`src/rtl/alarm_ctrl_pkg.sv`:
```
// Shared definitions for the alarm scheduler: state encodings, CPU register
// map, CTRL bit positions and a BCD-to-binary helper.
package alarm_ctrl_pkg;

  // State encodings are visible to the CPU through STATUS[1:0].
  typedef enum logic [1:0] {
    ST_DISABLED = 2'd0,
    ST_ARMED    = 2'd1,
    ST_RINGING  = 2'd2,
    ST_SNOOZE   = 2'd3
  } state_t;

  // CPU register window.
  localparam logic [1:0] ADDR_ALARM_H = 2'd0;
  localparam logic [1:0] ADDR_ALARM_M = 2'd1;
  localparam logic [1:0] ADDR_CTRL    = 2'd2;
  localparam logic [1:0] ADDR_STATUS  = 2'd3;

  // CTRL write bits: enable is stored, snooze/stop are one-shot commands.
  localparam int CTRL_ENABLE_BIT = 0;
  localparam int CTRL_SNOOZE_BIT = 1;
  localparam int CTRL_STOP_BIT   = 2;

  // Largest legal alarm values; writes above these are dropped.
  localparam logic [5:0] MAX_HOUR = 6'd23;
  localparam logic [5:0] MAX_MIN  = 6'd59;

  // Two BCD digits to binary (tens*10 + ones).
  function automatic logic [5:0] bcd_to_bin(input logic [3:0] tens, input logic [3:0] ones);
    return 6'(tens) * 6'd10 + 6'(ones);
  endfunction

endpackage

```
`src/rtl/alarm_prescaler.sv`:
```
// Ring-duration timer: a clock prescaler feeding a seconds counter. Both
// counters clear on clr, advance only while en is high, and hold otherwise.
module alarm_prescaler #(
  parameter int CLK_PER_SEC = 50000000,
  parameter int RING_SEC    = 60
) (
  input  logic clk,
  input  logic rst,
  input  logic clr,
  input  logic en,
  output logic done
);

  localparam int PW = (CLK_PER_SEC > 1) ? $clog2(CLK_PER_SEC) : 1;
  localparam int SW = $clog2(RING_SEC + 1);

  localparam logic [PW-1:0] PRE_LAST = PW'(CLK_PER_SEC - 1);
  localparam logic [PW-1:0] PRE_ONE  = PW'(1);
  localparam logic [SW-1:0] SEC_LAST = SW'(RING_SEC - 1);
  localparam logic [SW-1:0] SEC_ONE  = SW'(1);

  logic [PW-1:0] pre_cnt_q, pre_cnt_d;
  logic [SW-1:0] sec_cnt_q, sec_cnt_d;
  logic          pre_wrap;

  assign pre_wrap = (pre_cnt_q == PRE_LAST);

  // done marks the cycle whose edge makes sec_cnt reach RING_SEC, so the
  // caller leaves RINGING on exactly that edge rather than one cycle late.
  assign done = en && pre_wrap && (sec_cnt_q == SEC_LAST);

  // Next-count logic: clear wins, otherwise count only when enabled.
  always_comb begin
    pre_cnt_d = pre_cnt_q;
    sec_cnt_d = sec_cnt_q;
    if (clr) begin
      pre_cnt_d = '0;
      sec_cnt_d = '0;
    end else if (en) begin
      if (pre_wrap) begin
        pre_cnt_d = '0;
        sec_cnt_d = sec_cnt_q + SEC_ONE;
      end else begin
        pre_cnt_d = pre_cnt_q + PRE_ONE;
      end
    end
  end

  // Counter registers.
  always_ff @(posedge clk) begin
    if (rst) begin
      pre_cnt_q <= '0;
      sec_cnt_q <= '0;
    end else begin
      pre_cnt_q <= pre_cnt_d;
      sec_cnt_q <= sec_cnt_d;
    end
  end

endmodule

```
`src/rtl/alarm_ctrl.sv`:
```
// Alarm scheduler beside the time-of-day timer. Compares the BCD time with a
// CPU-programmed alarm and sequences DISABLED/ARMED/RINGING/SNOOZE, driving
// ring while RINGING. CPU access is a 4-register window.
module alarm_ctrl #(
  parameter int CLK_PER_SEC = 50000000,
  parameter int RING_SEC    = 60,
  parameter int SNOOZE_MIN  = 5
) (
  input  logic       clk,
  input  logic       rst,
  input  logic [1:0] hour1,
  input  logic [3:0] hour0,
  input  logic [2:0] min1,
  input  logic [3:0] min0,
  input  logic       sel,
  input  logic [1:0] address,
  input  logic       write_en,
  input  logic [5:0] data_in,
  output logic [5:0] data_out,
  output logic       ring
);

  import alarm_ctrl_pkg::*;

  localparam int NW = $clog2(SNOOZE_MIN + 1);
  localparam logic [NW-1:0] SNZ_LOAD = NW'(SNOOZE_MIN);
  localparam logic [NW-1:0] SNZ_ONE  = NW'(1);

  logic [4:0]    alarm_h_q, alarm_h_d;
  logic [5:0]    alarm_m_q, alarm_m_d;
  logic          enable_q, enable_d;
  state_t        state_q, state_d;
  logic [NW-1:0] snz_cnt_q, snz_cnt_d;
  logic          match_q;
  logic [3:0]    min0_q;
  logic          valid_q;

  logic [5:0] hour_bin, min_bin;
  logic       match, fire, min_tick;
  logic       reg_wr, ctrl_wr, snooze_cmd, stop_cmd;
  logic       ringing, ring_start, ring_done;

  // Binary view of the displayed time. Compared at 6 bits so that the
  // 5-bit alarm hour needs no truncation of the converted value.
  assign hour_bin = bcd_to_bin({2'b00, hour1}, hour0);
  assign min_bin  = bcd_to_bin({1'b0, min1}, min0);

  assign match    = (hour_bin == {1'b0, alarm_h_q}) && (min_bin == alarm_m_q);
  // Only the rising edge of match rings, so enabling mid-minute stays quiet.
  assign fire     = valid_q && match && !match_q;
  assign min_tick = valid_q && (min0 != min0_q);

  // Commands act in the same cycle they are written.
  assign reg_wr     = sel && write_en;
  assign ctrl_wr    = reg_wr && (address == ADDR_CTRL);
  assign snooze_cmd = ctrl_wr && data_in[CTRL_SNOOZE_BIT];
  assign stop_cmd   = ctrl_wr && data_in[CTRL_STOP_BIT];

  assign ringing    = (state_q == ST_RINGING);
  assign ring_start = (state_d == ST_RINGING) && !ringing;
  assign ring       = ringing;

  // CPU register writes; out-of-range alarm values leave the register alone.
  always_comb begin
    alarm_h_d = alarm_h_q;
    alarm_m_d = alarm_m_q;
    enable_d  = enable_q;
    if (reg_wr) begin
      case (address)
        ADDR_ALARM_H: if (data_in <= MAX_HOUR) alarm_h_d = data_in[4:0];
        ADDR_ALARM_M: if (data_in <= MAX_MIN)  alarm_m_d = data_in;
        ADDR_CTRL:    enable_d = data_in[CTRL_ENABLE_BIT];
        default:      ;
      endcase
    end
  end

  // Next state: disable overrides all, then stop > snooze > timeout > fire/expiry.
  always_comb begin
    state_d   = state_q;
    snz_cnt_d = snz_cnt_q;
    if (!enable_q) begin
      state_d = ST_DISABLED;
    end else begin
      case (state_q)
        ST_DISABLED: state_d = ST_ARMED;
        ST_ARMED:    if (fire) state_d = ST_RINGING;
        ST_RINGING: begin
          if (stop_cmd) begin
            state_d = ST_ARMED;
          end else if (snooze_cmd) begin
            state_d   = ST_SNOOZE;
            snz_cnt_d = SNZ_LOAD;
          end else if (ring_done) begin
            state_d = ST_ARMED;
          end
        end
        ST_SNOOZE: begin
          if (stop_cmd) begin
            state_d = ST_ARMED;
          end else if (min_tick) begin
            snz_cnt_d = snz_cnt_q - SNZ_ONE;
            if (snz_cnt_q == SNZ_ONE) state_d = ST_RINGING;
          end
        end
        default: state_d = ST_DISABLED;
      endcase
    end
  end

  // All state of the block, including the edge detectors and start-up flag.
  always_ff @(posedge clk) begin
    if (rst) begin
      alarm_h_q <= '0;
      alarm_m_q <= '0;
      enable_q  <= 1'b0;
      state_q   <= ST_DISABLED;
      snz_cnt_q <= '0;
      match_q   <= 1'b0;
      min0_q    <= '0;
      valid_q   <= 1'b0;
    end else begin
      alarm_h_q <= alarm_h_d;
      alarm_m_q <= alarm_m_d;
      enable_q  <= enable_d;
      state_q   <= state_d;
      snz_cnt_q <= snz_cnt_d;
      match_q   <= match;
      min0_q    <= min0;
      valid_q   <= 1'b1;
    end
  end

  // CPU read mux; reads as zero when not selected.
  always_comb begin
    data_out = 6'd0;
    if (sel) begin
      case (address)
        ADDR_ALARM_H: data_out = {1'b0, alarm_h_q};
        ADDR_ALARM_M: data_out = alarm_m_q;
        ADDR_CTRL:    data_out = {5'b0, enable_q};
        ADDR_STATUS:  data_out = {3'b0, (state_q == ST_SNOOZE), state_q};
        default:      data_out = 6'd0;
      endcase
    end
  end

  alarm_prescaler #(
    .CLK_PER_SEC (CLK_PER_SEC),
    .RING_SEC    (RING_SEC)
  ) u_prescaler (
    .clk  (clk),
    .rst  (rst),
    .clr  (ring_start),
    .en   (ringing),
    .done (ring_done)
  );

endmodule

```
`config.mk`:
```
export PLATFORM = asap7
export DESIGN_NAME = alarm_ctrl
export DESIGN_NICKNAME = d
export VERILOG_FILES = /design/src/rtl/alarm_ctrl_pkg.sv /design/src/rtl/alarm_prescaler.sv /design/src/rtl/alarm_ctrl.sv
export SDC_FILE = /design/constraint.sdc
export NUM_CORES = 1
export LEC_CHECK = 0
export BUFFER_PORTS_ARGS = -buffer_cell BUFx2_ASAP7_75t_R
export CORE_ASPECT_RATIO = 0.9
export CORE_MARGIN = 0.75
export CORE_UTILIZATION = 65
export CORNER = BC
export CTS_BUF_LIST = BUFx4_ASAP7_75t_R BUFx8_ASAP7_75t_R
export DETAILED_ROUTE_END_ITERATION = 10
export PLACE_DENSITY = 0.88
export SLEW_MARGIN = 25
export SYNTH_ARGS = -nofsm -noshare
export SYNTH_HDL_FRONTEND = slang
export SYNTH_SLANG_ARGS = --single-unit
export TNS_END_PERCENT = 1
```
`constraint.sdc`:
```
# times in ps, capacitances in fF
create_clock -name clk -period 550 [get_ports clk]
set_input_delay 27.5 -clock clk [delete_from_list [all_inputs] [get_ports clk]]
set_output_delay 27.5 -clock clk [all_outputs]
set_load 0.5 [all_outputs]
```
Yosys cells after proc, flatten, opt, wreduce, memory -nomap -nowiden
Index checks and enable logic that the tools add are counted.

word-level totals
  flip-flop bits (word level) = 55
  input port bits = 25
  output and inout port bits = 7

cells by class
  add/subtract/negate cells = 5
  multiply operators = 2
  order comparisons = 2
  equal/unequal tests = 17
  muxes and demuxes = 18
  reductions and logical operators = 22

operators with widths
  operator                                                                           number
  26-bit by 1-bit adder with 26-bit output (second input constant)                   1
  26-bit equality test (second input constant)                                       1
  26-bit two-way mux                                                                 1
  6-bit case mux with 4 select lines                                                 1
  2-bit two-way mux                                                                  8
  6-bit by 4-bit adder with 6-bit output                                             2
  3-bit two-way mux                                                                  4
  1-bit logical AND                                                                  11
  2-bit equality test (second input constant)                                        5
  2-bit != test (second input constant)                                              4
  2-bit case mux with 4 select lines                                                 1
  6-bit by 1-bit adder with 6-bit output (second input constant)                     1
  6-bit by 5-bit equality test with 1-bit output                                     1
  6-bit equality test                                                                1
  6-bit equality test (second input constant)                                        1
  6-bit by 5-bit less-or-equal comparator with 1-bit output (second input constant)  1
  6-bit less-or-equal comparator (second input constant)                             1
  6-bit two-way mux                                                                  1
  3-bit case mux with 2 select lines                                                 1
  3-bit AND reduction                                                                2
  6-bit AND reduction                                                                1
  2-bit by 3-bit multiplier with 5-bit output (second input constant)                1
  3-bit by 3-bit multiplier with 5-bit output (second input constant)                1
  2-bit by 1-bit equality test with 1-bit output (second input constant)             2
  9 further kinds                                                                    12

Depth between registers and ports, before layout
Gate-level depths: netlist of the first run.

  depth in word-level cells = 12
  gate-level depth with buffers = 12

Modules after synthesis
A second synthesis of the first run with hierarchy kept.

unflattened totals
  cell total of the unflattened synthesis = 391
  area, all modules = 49.820 um2

modules (own cells, without submodules)
  module           times used  cells each  area each (um2)  sequential area each (um2)
  alarm_prescaler  1           194         25.340           9.331
  alarm_ctrl       1           197         24.480           6.707

Least setup slack after synthesis of the first run
Ideal clock, no wire load.

  path type = flip-flop to flip-flop
  from = reg u_prescaler.pre_cnt_q[2]
  to = reg u_prescaler.pre_cnt_q[23]
  setup time = 15.2 ps
  arrival = 295.1 ps
  setup slack = 239.7 ps
  stages on the path, launching flop included = 10
  clock period less this slack = 310.3 ps
  cells stage by stage = DFFHQNx1 > OR5x1 > OR5x1 > OR5x1 > BUFx3 > OR5x1 > BUFx3 > OR3x1 > XOR2x2 > AND3x2

on the way
  cells in the longest elaborated chain, start to end = 11
  elaborated cells between the ends (all ways) = 13
  those cells by class = 1 x add/sub; 2 x eq/ne; 6 x mux; 4 x reduce/logical

ends and longest elaborated chain
  what                                line                   source
  start, declared                     alarm_prescaler.sv:22  logic [PW-1:0] pre_cnt_q, pre_cnt_d;
  start signal, assigned              alarm_prescaler.sv:55  pre_cnt_q <= pre_cnt_d;
  26-bit equality test                alarm_prescaler.sv:26  assign pre_wrap = (pre_cnt_q == PRE_LAST);
  1-bit logical AND (2 in a row)      alarm_prescaler.sv:30  assign done = en && pre_wrap && (sec_cnt_q == SEC_LAST);
  2-bit two-way mux                   alarm_ctrl.sv:94       end else if (ring_done) begin
  2-bit two-way mux                   alarm_ctrl.sv:91       end else if (snooze_cmd) begin
  2-bit two-way mux                   alarm_ctrl.sv:89       if (stop_cmd) begin
  2-bit case mux with 4 select lines  alarm_ctrl.sv:85       case (state_q)
  2-bit two-way mux                   alarm_ctrl.sv:82       if (!enable_q) begin
  2-bit equality test                 alarm_ctrl.sv:60       assign ring_start = (state_d == ST_RINGING) && !ringing;
  1-bit logical AND                   alarm_ctrl.sv:60
  2-bit OR reduction (no line)        -

Several ways; a longest one is shown, not always the timed one.
A chain may end at the register's enable or synchronous reset.

Final worst setup path of the first run
Ends and elaborated chain as after synthesis.

==> results.toml, run 1 <==
[timing]
tightest_slew_ps = 165
slew_headroom = 0.485
tns_ps = 0
fin_crit_ps = 330
clock.fmax_mhz = 3030
fin_worst_skew_ps = 3.00
fin_crit_sh = 0.599
holdWs_ps = 3.32
drv_slew = 0
rsz0062_at_grt = "false"
setup_viol = 0
finalHoldViolCount = 0
setup_ws_ps = 220

[drt]
via_per_inst = 7.26
wl_per_cell_um = 1.78
drt-pass1-iter-count = 4
drt-initial-drc-count = 96
routed_wl_um = 783
top_layer = "M5"
wl_m3_um = 366
m2_length_um = 321
ant_nets = 0
wl_m4_um = 73
remaining_drc_errors = 0
vias = 3203

[worst_setup_path]
criticalPathCategory = "reg2reg"
critPathLaunch = "u_prescaler.pre_cnt_q[2]$_SDFFE_PP0P_"
r2r_end = "u_prescaler.pre_cnt_q[23]$_SDFFE_PP0P_"
cp-start-kind = "register"
r2r_start = "u_prescaler.pre_cnt_q[2]$_SDFFE_PP0P_"
cp.required_ps = 586
crit_fanout = 6
end_kind = "register"
critPathArrivalTime_ps = 365
endpoint = "u_prescaler.pre_cnt_q[23]$_SDFFE_PP0P_"
rr_worst_depth = 7
r2r_setup_slack_ps = 220

[min_path]
hold_class = "in2reg"

[global_route]
grt_pass1_wl_mm = 1.31
grt_pass1_vias = 3008
gr-usage-all-layers = 0.101
grt_max_degree = 33
grt_overflow = 0

[yosys]
synth.avg_cell_area_um2 = 0.130
synth_seq_cells = 55
syn_nets = 384
ys_seq_area_frac = 0.346
ys.warnings.count = 1
syn_area_um2 = 46.3
yosysUniqueCellTypes = 30
syn_inst = 355

[die]
pin_count = 32
die_area_um2 = 98.8
dieWidth_um = 10.4
coreArea_um2 = 69.3
rows = 29
die_y_um = 9.51
initial_core_util = 0.668

[placement]
place_congestion = 0.547
portBuffers = 31
place_hpwl_um = 604
placed_area_um2 = 49.0
place_worst_setup_slack_ps = 182

[layout]
fillCellCount = 351
final_cell_area_um2 = 50.2
area_growth_pct = 8.51
seq_area_um2 = 16.0
multi_input_area_um2 = 27.6
drive_gt1_frac = 0.371
nets = 411
antenna_cells = 0

[clock_tree]
clock_path_buffers = 2
cts-root-buf = "BUFx4"
htreeDepth = 2
cts_tree = "done"
post-cts-setup-buffer-count = 0
clock_latency_ps = 44
cts_resized = 0
cts_buffers = 5
path_clk_slew_ps = 22
clock-sinks = 55

[status]
outcome = "complete, no violations"

[power_and_ir_drop]
vdd_drop_max_uv = 1890
finalPower_uw = 276
p_per_area_nw_per_um2 = 5500
total_leakage_power_uw = 0.0317

[flow_run]
drv_cap = 0
## cell usage after synthesis
library cell	n	area share
XOR2x2	20	0.069
BUFx3	2	0.0038
NAND2x1	32	0.060
OA222x2	1	0.0038
XNOR2x1	1	0.0038
AND5x1	4	0.010
AND3x2	2	0.0044
XNOR2x2	15	0.052
NOR2x1	12	0.023
INVx1	34	0.032
OAI21x1	9	0.023
AO221x1	4	0.013
OR4x1	13	0.029
AND3x1	29	0.055
NAND3x1	1	0.0035
OA21x2	8	0.018
OR5x1	7	0.018
AO21x1	6	0.011
NOR3x1	4	0.014
AND4x1	10	0.022
BUFx2	14	0.022
OR3x1	12	0.023
OA211x2	18	0.045
DFFHQNx1	55	0.35
FAx1	4	0.018
OA22x2	1	0.0031
AO22x1	2	0.0057
AND2x2	20	0.038
AOI211x1	2	0.0076
OR2x2	13	0.025
## final cells by class
| cell class | instances | area share |
|---|---|---|
| Clock buffer | 6 | 0.0136 |
| Clock inverter | 2 | 0.00261 |
| Inverter | 34 | 0.0296 |
| Multi-Input combinational cell | 250 | 0.549 |
| Sequential cell | 55 | 0.319 |
| Tap cell | 58 | 0.0337 |
| Timing Repair Buffer | 36 | 0.0522 |
## cell families (layout without fill, tap and decap cells)
logic type	after synthesis	in the layout	synth area share
XOR/XNOR	36	36	0.125
adder cells (fa/ha/maj)	4	4	0.0176
AND/OR/NAND/NOR	159	159	0.323
AO/OA/AOI/OAI	51	51	0.130
flip-flops	55	55	0.346
buffers and inverters	50	78	0.0580
## worst min-delay path by stage
stage	cells after the start	start	to	slack, ps
final	2	data_in[0]	alarm_h_q[0]$_SDFFE_PP0P_	3
after global routing	2	data_in[0]	alarm_h_q[0]$_SDFFE_PP0P_	3
after CTS	2	min0[3]	min0_q[3]$_SDFF_PP0_	0.2
after detailed placement	2	rst	state_q[1]$_SDFF_PP0_	45
after global placement	2	rst	state_q[1]$_SDFF_PP0_	44
after floorplan	1	rst	state_q[1]$_SDFF_PP0_	23
## routing by layer
layer / up-vias / global-route usage
M1: 1272 / -
M2: 1716 / 0.253
M3: 189 / 0.190
M4: 26 / 0.0215
M5: 0 / 0.0240
M6: 0 / 0
M7: - / 0
## flip-flops by register name, indices dropped and copies added (netlist names)
name and count:
u_prescaler.pre_cnt_q 26, alarm_m_q 6, u_prescaler.sec_cnt_q 6, alarm_h_q 5
min0_q 4, snz_cnt_q 3, state_q 2, enable_q 1
match_q 1, valid_q 1
## per-stage QoR
stage / utilization / cells
after floorplan: - / 355
after global placement: 0.707 / 428
after detailed placement: 0.707 / 428
after CTS: 0.723 / 440
after global routing: 0.724 / 441
final: 0.724 / 441
## timing repair
action                     CTS  global route
hold endpoints to repair     4             1
setup endpoints to repair    0             0
hold buffers                 4             1
## placed cells by master, fill, tap and decap left out, types with 2 or more instances in the layout
master / count
XOR2x2: 20
BUFx2: 36
BUFx4: 5
AND3x1: 29
OA211x2: 18
OR2x2: 13
AND4x1: 10
AO221x1: 4
AND3x2: 2
OR5x1: 7
OR3x1: 12
DFFHQNx1: 55
AND5x1: 4
NOR3x1: 4
OA21x2: 8
NOR2x1: 12
FAx1: 4
AO21x1: 6
AND2x2: 20
XNOR2x2: 15
OR4x1: 13
AO22x1: 2
AOI211x1: 2
OAI21x1: 9
NAND2x1: 32
INVx1: 34
## critical path, cell delays in order, from the launching register on
cell and delay, ps:
DFFHQNx1 55, OR5x1 35, OR5x1 47, OR5x1 53, OR5x1 53, OR3x1 29
XOR2x2 26, AND3x2 20
## report_power, final
group	switching (uW)	leakage (uW)	internal [uW]
sequential	1.90	0.00903	151
clock	48.4	0.000614	31.8
combinational	20.3	0.0220	22.6
total	70.6	0.0317	206
(Power assumes the default switching activity.)
==> run 2, diff against run 1 <==
- CORE_UTILIZATION: 65 -> 55
- PLACE_DENSITY: 0.88 -> 0.79
- clock period: 550 -> 280 ps (I/O delays scaled with it)
==> results.toml, run 2 (same netlist as run 1, synthesis figures left out) <==
[status]
outcome = "complete, no violations"

[clock_tree]
cts_tree = "done"
cts_buffers = 5
cts_resized = 0
path_clk_slew_ps = 22
clock_latency_ps = 45
cts-root-buf = "BUFx4"
clock-sinks = 55
clock_path_buffers = 2
htreeDepth = 2
post-cts-setup-buffer-count = 0
ctsHoldBuffers = 14

[layout]
nets = 444
drive_gt1_frac = 0.423
final_cell_count_no_fill = 480
antenna_cells = 0
fillCellCount = 452
final_cell_area_um2 = 53.2
regMostFlops = "u_prescaler.pre_cnt_q"
layout_commonest_cell = "DFFHQNx1"
area_growth_pct = 14.8
final_cell_mix = "DFFHQNx1, BUFx2, INVx1"
utilization = 0.640
reg.largest.list = "u_prescaler.pre_cnt_q (26), alarm_m_q (6), u_prescaler.sec_cnt_q (6)"
largest_reg_flops = 26

[power_and_ir_drop]
internal-power_uw = 395
power_frac_seq = 0.563
finalPower_uw = 534
p_per_area_nw_per_um2 = 10100
combPwrFrac = 0.173
total_leakage_power_uw = 0.0350
vdd_drop_max_uv = 3650
clkPwrFrac = 0.265
sw_frac_of_total = 0.261
switchingPower_uw = 139

[placement]
place_hpwl_um = 632
placed_area_um2 = 51.5
place_congestion = 0.542
portBuffers = 31
placed_cells = 458

[drt]
via_per_inst = 6.84
vias = 3281
routed_wl_um = 807
remaining_drc_errors = 0
wl_per_cell_um = 1.68
ant_nets = 0
drt-initial-drc-count = 105
drt-pass1-iter-count = 6

[timing]
holdWs_ps = 2.33
drv_slew = 0
fin_worst_skew_ps = 3.73
setup_viol = 0
fin_crit_sh = 0.966
finalHoldViolCount = 0
clock.fmax_mhz = 3700
slew_headroom = 0.737
rsz0062_at_grt = "false"
tightest_slew_ps = 84.3
fin_crit_ps = 271

[worst_setup_path]
crit_slowest_cell = "DFFHQNx1"
critPathArrivalTime_ps = 309
crit_top_cell = "OR5x1"
end_kind = "register"
cp-start-kind = "register"
cp_slowest_stage_delay_ps = 41
crit_fanout = 5
crit_chain = "OR5x1 -> OR5x1 -> OR5x1 -> BUFx6f -> OR3x1 -> OR3x1 -> XOR2x2 -> AND3x1"
cp.required_ps = 318
criticalPathCategory = "reg2reg"

[die]
die_y_um = 10.2
pin_count = 32
initial_core_util = 0.557
coreArea_um2 = 83.0
die_area_um2 = 114
dieWidth_um = 11.2
rows = 32

[global_route]
gr-usage-all-layers = 0.0904
grt_overflow = 0
grt_pass1_vias = 3067
grt_max_degree = 23
grt_pass1_wl_mm = 1.34

[min_path]
hold_class = "in2reg"

[flow_run]
drv_cap = 0
## run 2: cell types whose count changed in the layout (fill, tap and decap cells not counted), moves of 2 or more
cell,previous run,this run
BUFx2,36,45
BUFx3,0,22
BUFx6f,0,2
INVx2,1,3
## run 2: area by class of cell
cell class	instances	area [um2]	area share
Clock buffer	5	0.510	0.00960
Clock inverter	3	0.175	0.00329
Inverter	34	1.49	0.0280
Multi-Input combinational cell	250	27.6	0.519
Sequential cell	55	16.1	0.302
Tap cell	64	1.87	0.0351
Timing Repair Buffer	69	5.50	0.103
## run 2: final timing paths
path                                              start                                     end  slack (ps)  cells past startpoint
setup / recovery  u_prescaler.pre_cnt_q[5]$_SDFFE_PP0P_  u_prescaler.pre_cnt_q[19]$_SDFFE_PP0P_           9                      8
hold / removal                                      rst                      match_q$_SDFF_PP0_           2                      4
setup reg to reg  u_prescaler.pre_cnt_q[5]$_SDFFE_PP0P_  u_prescaler.pre_cnt_q[19]$_SDFFE_PP0P_           9                      8
hold reg to reg                   enable_q$_SDFFE_PP0P_                   state_q[1]$_SDFF_PP0_          47                      1
## run 2: critical path, delay by kind of cell (launching register included)
kind | cells | cell delay (ps)
xor+xnor | 1 | 28
buf+inv | 1 | 18
flops | 1 | 41
simple gates | 6 | 176
## run 2: power groups by stage
stage | sequential [uW] | combinational, uW | clock [uW]
after floorplan | 312 | 65.7 | 0
after global placement | 313 | 86.7 | 0
after detailed placement | 313 | 87.8 | 0
after CTS | 301 | 92.2 | 143
after global routing | 301 | 96.1 | 150
final | 301 | 92.3 | 142
## run 2: layer usage
layer | vias up | global-route usage | wire (um)
M7 | - | 0 | 0
M6 | 0 | 0 | 0
M5 | 0 | 0.0167 | 17
M4 | 27 | 0.0217 | 73
M3 | 174 | 0.174 | 380
M2 | 1744 | 0.227 | 335
M1 | 1336 | - | -
## run 2: per-stage QoR
| stage | setup TNS [ps] | setup WS, ps |
|---|---|---|
| 6_report | 0 | 9.45 |
| 2_1_floorplan | -231 | -15.4 |
| 3_5_place_dp | -286 | -12.7 |
| 5_1_grt | 0 | 5.12 |
| 3_3_place_gp | -172 | -9.06 |
| 4_1_cts | 0 | 11.4 |
